--- config.mk ---
export PLATFORM = ihp-sg13g2
export DESIGN_NAME = regfile_access_arbiter_flat
export DESIGN_NICKNAME = d
export VERILOG_FILES = /design/src/rtl/regfile_access_arbiter_if.sv /design/src/rtl/regfile_access_arbiter.sv /design/src/flat_wrapper.sv
export SDC_FILE = /design/constraint.sdc
export NUM_CORES = 1
export LEC_CHECK = 0
export ABC_AREA = 0
export ABC_CLOCK_PERIOD_IN_PS = 950
export BUFFER_PORTS_ARGS = -buffer_cell sg13g2_buf_4
export CORE_ASPECT_RATIO = 0.5
export CORE_MARGIN = 20
export CORE_UTILIZATION = 43
export CTS_CLUSTER_DIAMETER = 80
export CTS_CLUSTER_SIZE = 6
export DETAILED_ROUTE_END_ITERATION = 8
export PLACE_DENSITY = 0.83
export SLEW_MARGIN = 20
export SYNTH_ARGS = -nofsm -noshare
export SYNTH_HDL_FRONTEND = slang
export SYNTH_SLANG_ARGS = --single-unit
--- constraint.sdc ---
create_clock -name clk -period 0.95 [get_ports clk]
set_clock_uncertainty 0.05 [all_clocks]
set_input_delay 0.19 -clock clk [delete_from_list [all_inputs] [get_ports clk]]
set_output_delay 0.19 -clock clk [all_outputs]
set_load 0.005 [all_outputs]
--- src/rtl/regfile_access_arbiter_if.sv ---
// Requester-side bus of the register-file access arbiter: two request/response
// channels (control unit, I/O port) plus the shared error and busy indications.
interface regfile_access_arbiter_if;
  logic        req0_valid;
  logic        req0_we;
  logic [1:0]  req0_sel;
  logic [15:0] req0_wdata;
  logic        req0_ready;
  logic        req0_rvalid;
  logic [15:0] req0_rdata;

  logic        req1_valid;
  logic        req1_we;
  logic [1:0]  req1_sel;
  logic [15:0] req1_wdata;
  logic        req1_ready;
  logic        req1_rvalid;
  logic [15:0] req1_rdata;

  logic        err;
  logic        busy;

  modport master (
    output req0_valid, req0_we, req0_sel, req0_wdata,
    output req1_valid, req1_we, req1_sel, req1_wdata,
    input  req0_ready, req0_rvalid, req0_rdata,
    input  req1_ready, req1_rvalid, req1_rdata,
    input  err, busy
  );

  modport slave (
    input  req0_valid, req0_we, req0_sel, req0_wdata,
    input  req1_valid, req1_we, req1_sel, req1_wdata,
    output req0_ready, req0_rvalid, req0_rdata,
    output req1_ready, req1_rvalid, req1_rdata,
    output err, busy
  );
endinterface

--- src/rtl/regfile_access_arbiter.sv ---
// Round-robin arbiter giving two requesters single-access turns at the X/Y/ACC
// register bank through an IDLE -> EXEC -> RESP sequence.
module regfile_access_arbiter (
  input  logic                    clk,
  input  logic                    rst,
  regfile_access_arbiter_if.slave bus,
  output logic [15:0]             gpr_data_in,
  output logic                    gpr_write_x,
  output logic                    gpr_write_y,
  output logic                    gpr_write_acc,
  output logic                    gpr_read_x,
  output logic                    gpr_read_y,
  output logic                    gpr_read_acc,
  input  logic [15:0]             gpr_data_out,
  input  logic [15:0]             gpr_data_out_acc
);

  typedef enum logic [1:0] {
    ST_IDLE = 2'd0,
    ST_EXEC = 2'd1,
    ST_RESP = 2'd2
  } state_t;

  localparam logic [1:0] SEL_X   = 2'b00;
  localparam logic [1:0] SEL_Y   = 2'b01;
  localparam logic [1:0] SEL_ACC = 2'b10;
  localparam logic [1:0] SEL_RSV = 2'b11;

  state_t      state_r;
  logic        last_r;
  logic        gid_r;
  logic        we_r;
  logic [1:0]  sel_r;

  logic        rvalid0_r;
  logic        rvalid1_r;
  logic [15:0] rdata0_r;
  logic [15:0] rdata1_r;
  logic        err_r;
  logic        busy_r;
  logic [15:0] data_in_r;
  logic [5:0]  strobe_r;

  logic        grant_s;
  logic        grant_id_s;
  logic        g_we_s;
  logic [1:0]  g_sel_s;
  logic [15:0] g_wdata_s;
  logic [5:0]  strobe_s;
  logic [15:0] capture_s;

  // Strobe vector layout: {write_x, write_y, write_acc, read_x, read_y, read_acc}
  function automatic logic [5:0] strobe_decode(input logic we, input logic [1:0] sel);
    logic [2:0] onehot;
    case (sel)
      SEL_X:   onehot = 3'b100;
      SEL_Y:   onehot = 3'b010;
      SEL_ACC: onehot = 3'b001;
      default: onehot = 3'b000;
    endcase
    if (we) begin
      strobe_decode = {onehot, 3'b000};
    end else begin
      strobe_decode = {3'b000, onehot};
    end
  endfunction

  // Round-robin grant, only while idle; last_r holds the id served most recently
  always_comb begin
    grant_s    = 1'b0;
    grant_id_s = 1'b0;
    if ((state_r == ST_IDLE) && !rst) begin
      if (bus.req0_valid && bus.req1_valid) begin
        grant_s    = 1'b1;
        grant_id_s = ~last_r;
      end else if (bus.req0_valid) begin
        grant_s    = 1'b1;
        grant_id_s = 1'b0;
      end else if (bus.req1_valid) begin
        grant_s    = 1'b1;
        grant_id_s = 1'b1;
      end else begin
        grant_s    = 1'b0;
        grant_id_s = 1'b0;
      end
    end else begin
      grant_s    = 1'b0;
      grant_id_s = 1'b0;
    end
  end

  // Operand mux for the granted requester
  always_comb begin
    g_we_s    = 1'b0;
    g_sel_s   = 2'b00;
    g_wdata_s = 16'h0000;
    if (grant_id_s) begin
      g_we_s    = bus.req1_we;
      g_sel_s   = bus.req1_sel;
      g_wdata_s = bus.req1_wdata;
    end else begin
      g_we_s    = bus.req0_we;
      g_sel_s   = bus.req0_sel;
      g_wdata_s = bus.req0_wdata;
    end
  end

  assign strobe_s = grant_s ? strobe_decode(g_we_s, g_sel_s) : 6'b000000;

  // Read data selected from the bank port matching the latched target
  always_comb begin
    capture_s = 16'h0000;
    if (we_r) begin
      capture_s = 16'h0000;
    end else begin
      case (sel_r)
        SEL_X:   capture_s = gpr_data_out;
        SEL_Y:   capture_s = gpr_data_out;
        SEL_ACC: capture_s = gpr_data_out_acc;
        default: capture_s = 16'h0000;
      endcase
    end
  end

  // Transaction FSM; strobes, response and status are all registered here
  always_ff @(posedge clk) begin
    if (rst) begin
      state_r   <= ST_IDLE;
      last_r    <= 1'b1;
      gid_r     <= 1'b0;
      we_r      <= 1'b0;
      sel_r     <= 2'b00;
      rvalid0_r <= 1'b0;
      rvalid1_r <= 1'b0;
      rdata0_r  <= 16'h0000;
      rdata1_r  <= 16'h0000;
      err_r     <= 1'b0;
      busy_r    <= 1'b0;
      data_in_r <= 16'h0000;
      strobe_r  <= 6'b000000;
    end else begin
      rvalid0_r <= 1'b0;
      rvalid1_r <= 1'b0;
      rdata0_r  <= 16'h0000;
      rdata1_r  <= 16'h0000;
      err_r     <= 1'b0;
      data_in_r <= 16'h0000;
      strobe_r  <= 6'b000000;
      case (state_r)
        ST_IDLE: begin
          if (grant_s) begin
            state_r  <= ST_EXEC;
            busy_r   <= 1'b1;
            gid_r    <= grant_id_s;
            we_r     <= g_we_s;
            sel_r    <= g_sel_s;
            strobe_r <= strobe_s;
            // The reserved target gets no strobe, so it gets no write data either
            if (g_we_s && (g_sel_s != SEL_RSV)) begin
              data_in_r <= g_wdata_s;
            end else begin
              data_in_r <= 16'h0000;
            end
          end else begin
            state_r <= ST_IDLE;
            busy_r  <= 1'b0;
          end
        end
        ST_EXEC: begin
          state_r <= ST_RESP;
          busy_r  <= 1'b1;
          err_r   <= (sel_r == SEL_RSV);
          if (gid_r) begin
            rvalid1_r <= 1'b1;
            rdata1_r  <= capture_s;
          end else begin
            rvalid0_r <= 1'b1;
            rdata0_r  <= capture_s;
          end
        end
        ST_RESP: begin
          state_r <= ST_IDLE;
          busy_r  <= 1'b0;
          last_r  <= gid_r;
        end
        default: begin
          state_r <= ST_IDLE;
          busy_r  <= 1'b0;
        end
      endcase
    end
  end

  assign bus.req0_ready  = grant_s & ~grant_id_s;
  assign bus.req1_ready  = grant_s & grant_id_s;
  assign bus.req0_rvalid = rvalid0_r;
  assign bus.req1_rvalid = rvalid1_r;
  assign bus.req0_rdata  = rdata0_r;
  assign bus.req1_rdata  = rdata1_r;
  assign bus.err         = err_r;
  assign bus.busy        = busy_r;

  assign gpr_data_in = data_in_r;
  assign {gpr_write_x, gpr_write_y, gpr_write_acc,
          gpr_read_x, gpr_read_y, gpr_read_acc} = strobe_r;

endmodule
--- src/flat_wrapper.sv ---
// flat-port wrapper written by rule: the top's interface ports become plain ports
module regfile_access_arbiter_flat 
  (clk, rst, gpr_data_in, gpr_write_x, gpr_write_y, gpr_write_acc, gpr_read_x, gpr_read_y, gpr_read_acc, gpr_data_out, gpr_data_out_acc, bus_req0_valid, bus_req0_we, bus_req0_sel, bus_req0_wdata, bus_req1_valid, bus_req1_we, bus_req1_sel, bus_req1_wdata, bus_req0_ready, bus_req0_rvalid, bus_req0_rdata, bus_req1_ready, bus_req1_rvalid, bus_req1_rdata, bus_err, bus_busy);
  regfile_access_arbiter_if bus_i ();
  input  logic clk;
  input  logic rst;
  output logic [15:0] gpr_data_in;
  output logic gpr_write_x;
  output logic gpr_write_y;
  output logic gpr_write_acc;
  output logic gpr_read_x;
  output logic gpr_read_y;
  output logic gpr_read_acc;
  input  logic [15:0] gpr_data_out;
  input  logic [15:0] gpr_data_out_acc;
  input wire logic [$bits(bus_i.req0_valid)-1:0] bus_req0_valid;
  input wire logic [$bits(bus_i.req0_we)-1:0] bus_req0_we;
  input wire logic [$bits(bus_i.req0_sel)-1:0] bus_req0_sel;
  input wire logic [$bits(bus_i.req0_wdata)-1:0] bus_req0_wdata;
  input wire logic [$bits(bus_i.req1_valid)-1:0] bus_req1_valid;
  input wire logic [$bits(bus_i.req1_we)-1:0] bus_req1_we;
  input wire logic [$bits(bus_i.req1_sel)-1:0] bus_req1_sel;
  input wire logic [$bits(bus_i.req1_wdata)-1:0] bus_req1_wdata;
  output wire logic [$bits(bus_i.req0_ready)-1:0] bus_req0_ready;
  output wire logic [$bits(bus_i.req0_rvalid)-1:0] bus_req0_rvalid;
  output wire logic [$bits(bus_i.req0_rdata)-1:0] bus_req0_rdata;
  output wire logic [$bits(bus_i.req1_ready)-1:0] bus_req1_ready;
  output wire logic [$bits(bus_i.req1_rvalid)-1:0] bus_req1_rvalid;
  output wire logic [$bits(bus_i.req1_rdata)-1:0] bus_req1_rdata;
  output wire logic [$bits(bus_i.err)-1:0] bus_err;
  output wire logic [$bits(bus_i.busy)-1:0] bus_busy;
  assign bus_i.req0_valid = bus_req0_valid;
  assign bus_i.req0_we = bus_req0_we;
  assign bus_i.req0_sel = bus_req0_sel;
  assign bus_i.req0_wdata = bus_req0_wdata;
  assign bus_i.req1_valid = bus_req1_valid;
  assign bus_i.req1_we = bus_req1_we;
  assign bus_i.req1_sel = bus_req1_sel;
  assign bus_i.req1_wdata = bus_req1_wdata;
  assign bus_req0_ready = bus_i.req0_ready;
  assign bus_req0_rvalid = bus_i.req0_rvalid;
  assign bus_req0_rdata = bus_i.req0_rdata;
  assign bus_req1_ready = bus_i.req1_ready;
  assign bus_req1_rvalid = bus_i.req1_rvalid;
  assign bus_req1_rdata = bus_i.req1_rdata;
  assign bus_err = bus_i.err;
  assign bus_busy = bus_i.busy;
  regfile_access_arbiter u_core (.clk(clk), .rst(rst), .bus(bus_i), .gpr_data_in(gpr_data_in), .gpr_write_x(gpr_write_x), .gpr_write_y(gpr_write_y), .gpr_write_acc(gpr_write_acc), .gpr_read_x(gpr_read_x), .gpr_read_y(gpr_read_y), .gpr_read_acc(gpr_read_acc), .gpr_data_out(gpr_data_out), .gpr_data_out_acc(gpr_data_out_acc));
endmodule
==> results.ini, run 1 <==
[run_status]
status = finished with violations
violations = fanout limit, setup timing

[die]
dieArea_um2 = 22230
taps = 0
die-height_um = 115.9
fp.dieW_um = 191.8
io_pins = 134
coreArea_um2 = 10860
rows = 19
start_util_pct = 45.61

[clock_network]
numCtsBuffers = 17
cts_hold_buf = 0
ctsRootBufferMaster = buf_8
tritoncts = done
htree_num_levels = 4
clockBufferDepth = 2
insertion_delay_ps = 290
clock_sinks = 65
clk_pin_slew_ps = 30

[routing]
routed_wl_um = 14010
dr.pass1.iters = 4
wl_metal3_um = 5016
dr_wl_metal4_um = 486
vias = 2643
remaining_drc_errors = 0
wire_per_inst_um = 26.42
drt-metal2-wl_um = 8503
ant_nets = 0
dr.first_iter.drc_count = 210
viasPerCell = 4.987

[sta]
fin_crit_sh_pct = 132.9
drv_slew = 0
holdWs_ps = 20.42
drv_fanout = 1
worst_slack_ps = -312.7
setup_viol = 59
layout_min_cycle_time_ps = 1263
rsz0062_at_grt = true
fmaxAchievable_ghz = 0.7919
max_slew_margin_pct = 90.41
worstMarginPinSlew_ps = 240.5
hold_violations = 0
finalSetupTns_ps = -5519

[final_layout]
nNetsFinal = 591
multiInputGateArea_um2 = 1677
antennaDiodeCount = 0
drive_gt1_share_pct = 40.94
area_growth_pct = 82.20
register_area_um2 = 3190
final_cell_area_um2 = 9025
fillers = 345
fin_util_pct = 83.11

[synthesis]
synth_area_um2 = 4953
ys_types = 27
synth_top_area_share_pct = 64.29
syn-instance-count = 257
ys_top_cells_by_count = 65 x dfrbpq_1, 35 x nand3_1, 33 x nor2b_1, 24 x a21oi_1, 24 x nor2_1
syn_area_per_cell_um2 = 19.27
yosysTopAreaCell = dfrbpq_1
synth_warnings = 1
synth_seq_cells = 65
synth_most_common_cell = dfrbpq_1
netlist_top_cells_area = dfrbpq_1 64%, nand3_1 6.4%, nor2b_1 6.0%
synth-seq-area-share_pct = 64.29
synth_ff_type = dfrbpq_1

[pwr]
total_leakage_power_nw = 222.5
power_density_nw_per_um2 = 911.0
ir_worst_vdd_mv = 15.66
design_power_total_mw = 8.221

[global_route]
antenna_found_initial = 0
grt_pass1_vias = 2648
grt_pass1_wl_um = 19820
grt.total_usage_pct = 8.147
overflow = 0
grt_max_degree = 17

[place]
numPortBuffers = 133
place_hpwl_um = 10120
dpl-instance-area_um2 = 7633
gp_congestion = 0.5824

[min_path]
hold_class = primary input to flip-flop
hp-start = bus_req1_wdata[12]

[worst_setup_path]
worst-setup-path-type = flip-flop to output pin
critPathCaptureType = output pin
crit_fanout = 3
r2r-start = u_core.state_r[0]
cp_data_arrival_time_ps = 1020
cp.required_ps = 710
startpoint_type = flip-flop
crit_start = u_core.state_r[0]

[job]
drv_cap = 0

[metal layers]
layer,up-vias,share of wire [%],global-route usage (%)
Metal1,1396,-,-
Metal2,1179,61,23.29
Metal3,68,36,10.65
Metal4,0,3.5,0.09980
Metal5,-,0,0
[per-stage QoR]
step / instances / setup WS (ps)
after global placement: 483 / -137.5
after CTS: 525 / -297.9
after floorplan: 321 / 20.50
after global routing: 530 / -412.9
after detailed placement: 483 / -168.6
final: 530 / -312.7
[layout make-up]
type                    count  share of cell area [%]
flip-flops and latches     65                   35.34
repair buffers            193                   30.94
multi-input cells         166                   18.58
clock buffers              17                   8.303
tie cells                  65                   5.227
clock inverters            15                  0.9047
inverters                   9                  0.7037
[sequential cells by signal, indices dropped and copies added, names as in the netlist]
register                flops
u_core.bus.req0_rdata      16
u_core.gid_r                1
u_core.bus.req1_rvalid      1
u_core.bus.req0_rvalid      1
u_core.bus.busy             1
u_core.bus.req1_rdata      16
u_core.last_r               1
u_core.sel_r                2
u_core.we_r                 1
u_core.state_r              2
u_core.bus.err              1
u_core.gpr_data_in         16
u_core.strobe_r             6
[worst max-delay path, stage by stage (launching register included)]
cell and delay, ps:
dfrbpq_2 190, nor3_2 120, nand3_1 150, inv_2 80, buf_2 90, nor2_2 30, buf_4 70
[power by group]
group          total (mW)  switching, mW  internal (mW)
Clock                3.58           1.01           2.56
Combinational       0.804          0.317          0.487
Sequential           3.84         0.0291           3.81
Total                8.22           1.36           6.86
[path summary, 6_finish.rpt]
kind	end	slack [ps]	cells past startpoint
worst max-delay path	bus_req0_ready	-310	6
worst min-delay path	u_core.gpr_data_in[12]	20	3
worst max register to register	u_core.strobe_r[1]	-190	7
worst min register to register	u_core.bus.err	270	1
[placed cells by master, fill, tap and decap left out]
cell type    n
nand2_1      3
buf_2       10
buf_16      21
dfrbpq_2     3
o21ai_1      2
or2_1        3
inv_2        2
nand3b_1     1
buf_1       30
buf_8       13
nor2_1      19
a22oi_1     16
nor2b_1     25
nor2b_2      9
nand3_1     35
mux2_1       3
nand2_2      2
dfrbpq_1    62
inv_1       20
inv_4        2
nor3_1       3
buf_4      136
and3_1       5
tiehi       65
or3_1        1
nand2b_2     1
nand2b_1     2
nor2_2       6
nor3_2       6
a21oi_2      6
a21oi_1     18
[logic make-up after synthesis]
logic type             Yosys count  synth area share (%)
and+or+nand+nor                121                 22.05
DFF                             65                 64.29
AOI/OAI and AO/OA               42                 8.267
buffers and inverters           25                 4.140
muxes                            3                 1.099
other                            1                0.1465
[repair_timing]
action / 4_1_cts / 5_1_grt
gates resized for setup: 15 / 49
endpoints found under the setup margin: 58 / 61
setup buffers: 29 / 9
pin swaps: 9 / 15
Power figures use the tool's default switching activity.
==> inputs of run 2 (changes only) <==
--- a/config.mk
+++ b/config.mk
@@ -11,6 +11,7 @@
 export CORE_ASPECT_RATIO = 0.5
 export CORE_MARGIN = 20
 export CORE_UTILIZATION = 43
+export CTS_BUF_LIST = sg13g2_buf_16
 export CTS_CLUSTER_DIAMETER = 80
 export CTS_CLUSTER_SIZE = 6
 export DETAILED_ROUTE_END_ITERATION = 8
==> results.ini, run 2 (synthesis results as in run 1) <==
[clock_network]
ctsRootBufferMaster = buf_16
numCtsBuffers = 17  ; unchanged
tritoncts = done
insertion_delay_ps = 210  ; -80 ps
clockBufferDepth = 2  ; unchanged
clk_pin_slew_ps = 20  ; about the same
clock_sinks = 65  ; unchanged
htree_num_levels = 4  ; unchanged

[sta]
finalSetupTns_ps = -4700  ; +819.5 ps
drv_slew = 0  ; unchanged
worstMarginPinSlew_ps = 268.8  ; +28.29 ps
fmaxAchievable_ghz = 0.8602  ; +8.6%
holdWs_ps = 105.7  ; +85.28 ps
fin_crit_sh_pct = 122.4  ; -11 points
drv_fanout = 1  ; unchanged
rsz0062_at_grt = true
worst_slack_ps = -212.5  ; +100.2 ps
hold_violations = 0  ; unchanged
setup_viol = 58  ; -1.7%
max_slew_margin_pct = 89.28  ; -1.1 points
layout_min_cycle_time_ps = 1163  ; -100.2 ps

[routing]
viasPerCell = 4.952  ; -0.69%
wire_per_inst_um = 25.72  ; -2.7%
vias = 2590  ; -2.0%
routed_wl_um = 13450  ; -4.0%
dr.first_iter.drc_count = 161  ; -23%
remaining_drc_errors = 0  ; unchanged
ant_nets = 0  ; unchanged
dr.pass1.iters = 4  ; unchanged

[global_route]
grt_use_metal3_pct = 10.68  ; +0.031 points
grt_use_metal2_pct = 22.12  ; -1.2 points
use_metal4_pct = 0  ; -0.10 points
grt_max_degree = 17  ; unchanged
busiest_layer = Metal2
overflow = 0  ; unchanged
grt.total_usage_pct = 7.875  ; -0.27 points
grt_pass1_vias = 2610  ; -1.4%
antenna_found_initial = 0  ; unchanged
grt_pass1_wl_um = 19320  ; -2.5%

[worst_setup_path]
cp_data_arrival_time_ps = 920  ; -100 ps
crit_start = u_core.state_r[0]
worst-setup-path-type = flip-flop to output pin
crit_fanout = 3  ; unchanged
cp.required_ps = 710  ; about the same
critPathCaptureType = output pin
startpoint_type = flip-flop
r2r-start = u_core.state_r[0]

[place]
post-place-ws_ps = -168.6  ; unchanged
numPortBuffers = 133  ; unchanged
gp_congestion = 0.5824  ; unchanged
place_hpwl_um = 10120  ; unchanged
dp_cells = 483  ; unchanged

[final_layout]
area_growth_pct = 80.51
antennaDiodeCount = 0  ; unchanged
nNetsFinal = 584  ; -1.2%
final_common_cell = buf_4
fillers = 364  ; +5.5%
mostFrequentLayoutCells = 135 x buf_4, 65 x tiehi, 63 x dfrbpq_1
stdcell_count = 523  ; -1.3%
drive_gt1_share_pct = 40.54  ; -0.41 points

[die]
fp.dieW_um = 191.8  ; unchanged
start_util_pct = 45.61  ; unchanged
dieArea_um2 = 22230  ; unchanged
io_pins = 134  ; unchanged
taps = 0  ; unchanged
coreArea_um2 = 10860  ; unchanged
rows = 19  ; unchanged
die-height_um = 115.9  ; unchanged

[pwr]
total_leakage_power_nw = 225.3  ; +1.2%
power_density_nw_per_um2 = 922.9  ; +1.3%
pwr-share-clk_pct = 43.9  ; +0.4 points
design_power_total_mw = 8.252  ; +0.37%
ir_worst_vdd_mv = 9.978  ; -36%
netSwitchingPower_mw = 1.338  ; -1.6%
p_sw_share_pct = 16.22  ; -0.33 points
p_seq_share_pct = 46.5  ; -0.2 points
intPower_mw = 6.914  ; +0.77%
pwr-share-comb_pct = 9.5  ; -0.3 points

[min_path]
hp-start = bus_req1_wdata[12]
hold_class = primary input to flip-flop

[run_status]
status = finished with violations
violations = fanout limit, setup timing

[job]
drv_cap = 0  ; unchanged

[run 2: cell count changes in the layout (fill, tap and decap cells not counted), sizes merged]
cell / previous run / this run
buf: 210 / 203
[run 2: timing repair]
item	CTS	global route
hold buffers	0	0
endpoints found under the setup margin	36	59
pin swaps	5	19
setup buffers	26	6
gates resized for setup	10	43
[run 2: worst paths after layout]
path / to / depth (start not counted) / slack, ps
worst max-delay path: bus_req0_ready / 6 / -210
worst min-delay path: u_core.gpr_data_in[12] / 3 / 110
worst max register to register: u_core.strobe_r[1] / 7 / -180
worst min register to register: u_core.bus.err / 1 / 260
[run 2: per-layer routing]
metal   share of wire, %  wire [µm]
Metal5                 0          0
Metal4               2.4        325
Metal3                36       4822
Metal2                62       8304
[run 2: critical path, stage by stage (launching register included)]
cell,delay [ps]
dfrbpq_2,180
nor3_2,110
nand3_1,150
inv_2,70
buf_2,90
nor2_2,30
buf_4,70
[run 2: power by group through the flow]
stage | clock network, mW | logic [mW] | registers (mW)
2_1_floorplan | 0 | 0.301 | 3.86
3_3_place_gp | 0 | 0.653 | 3.86
3_5_place_dp | 0 | 0.661 | 3.86
4_1_cts | 3.68 | 0.688 | 3.84
5_1_grt | 3.78 | 0.845 | 3.84
6_report | 3.63 | 0.785 | 3.84
[run 2: through the flow]
step	cell area, µm²	util [%]
3_5_place_dp	7633	70.29
3_3_place_gp	7633	70.29
2_1_floorplan	5431	-
4_1_cts	8593	79.13
6_report	8941	82.34
5_1_grt	8941	82.34
[run 2: area by class of cell]
cell class,instances,area (µm²),area share [%]
Multi-Input combinational cell,166,1666,18.63
Sequential cell,65,3188,35.65
Tie cell,65,471.7,5.276
Timing Repair Buffer,186,2703,30.24
Clock inverter,15,81.65,0.9131
Inverter,9,59.88,0.6696
Clock buffer,17,771.1,8.624
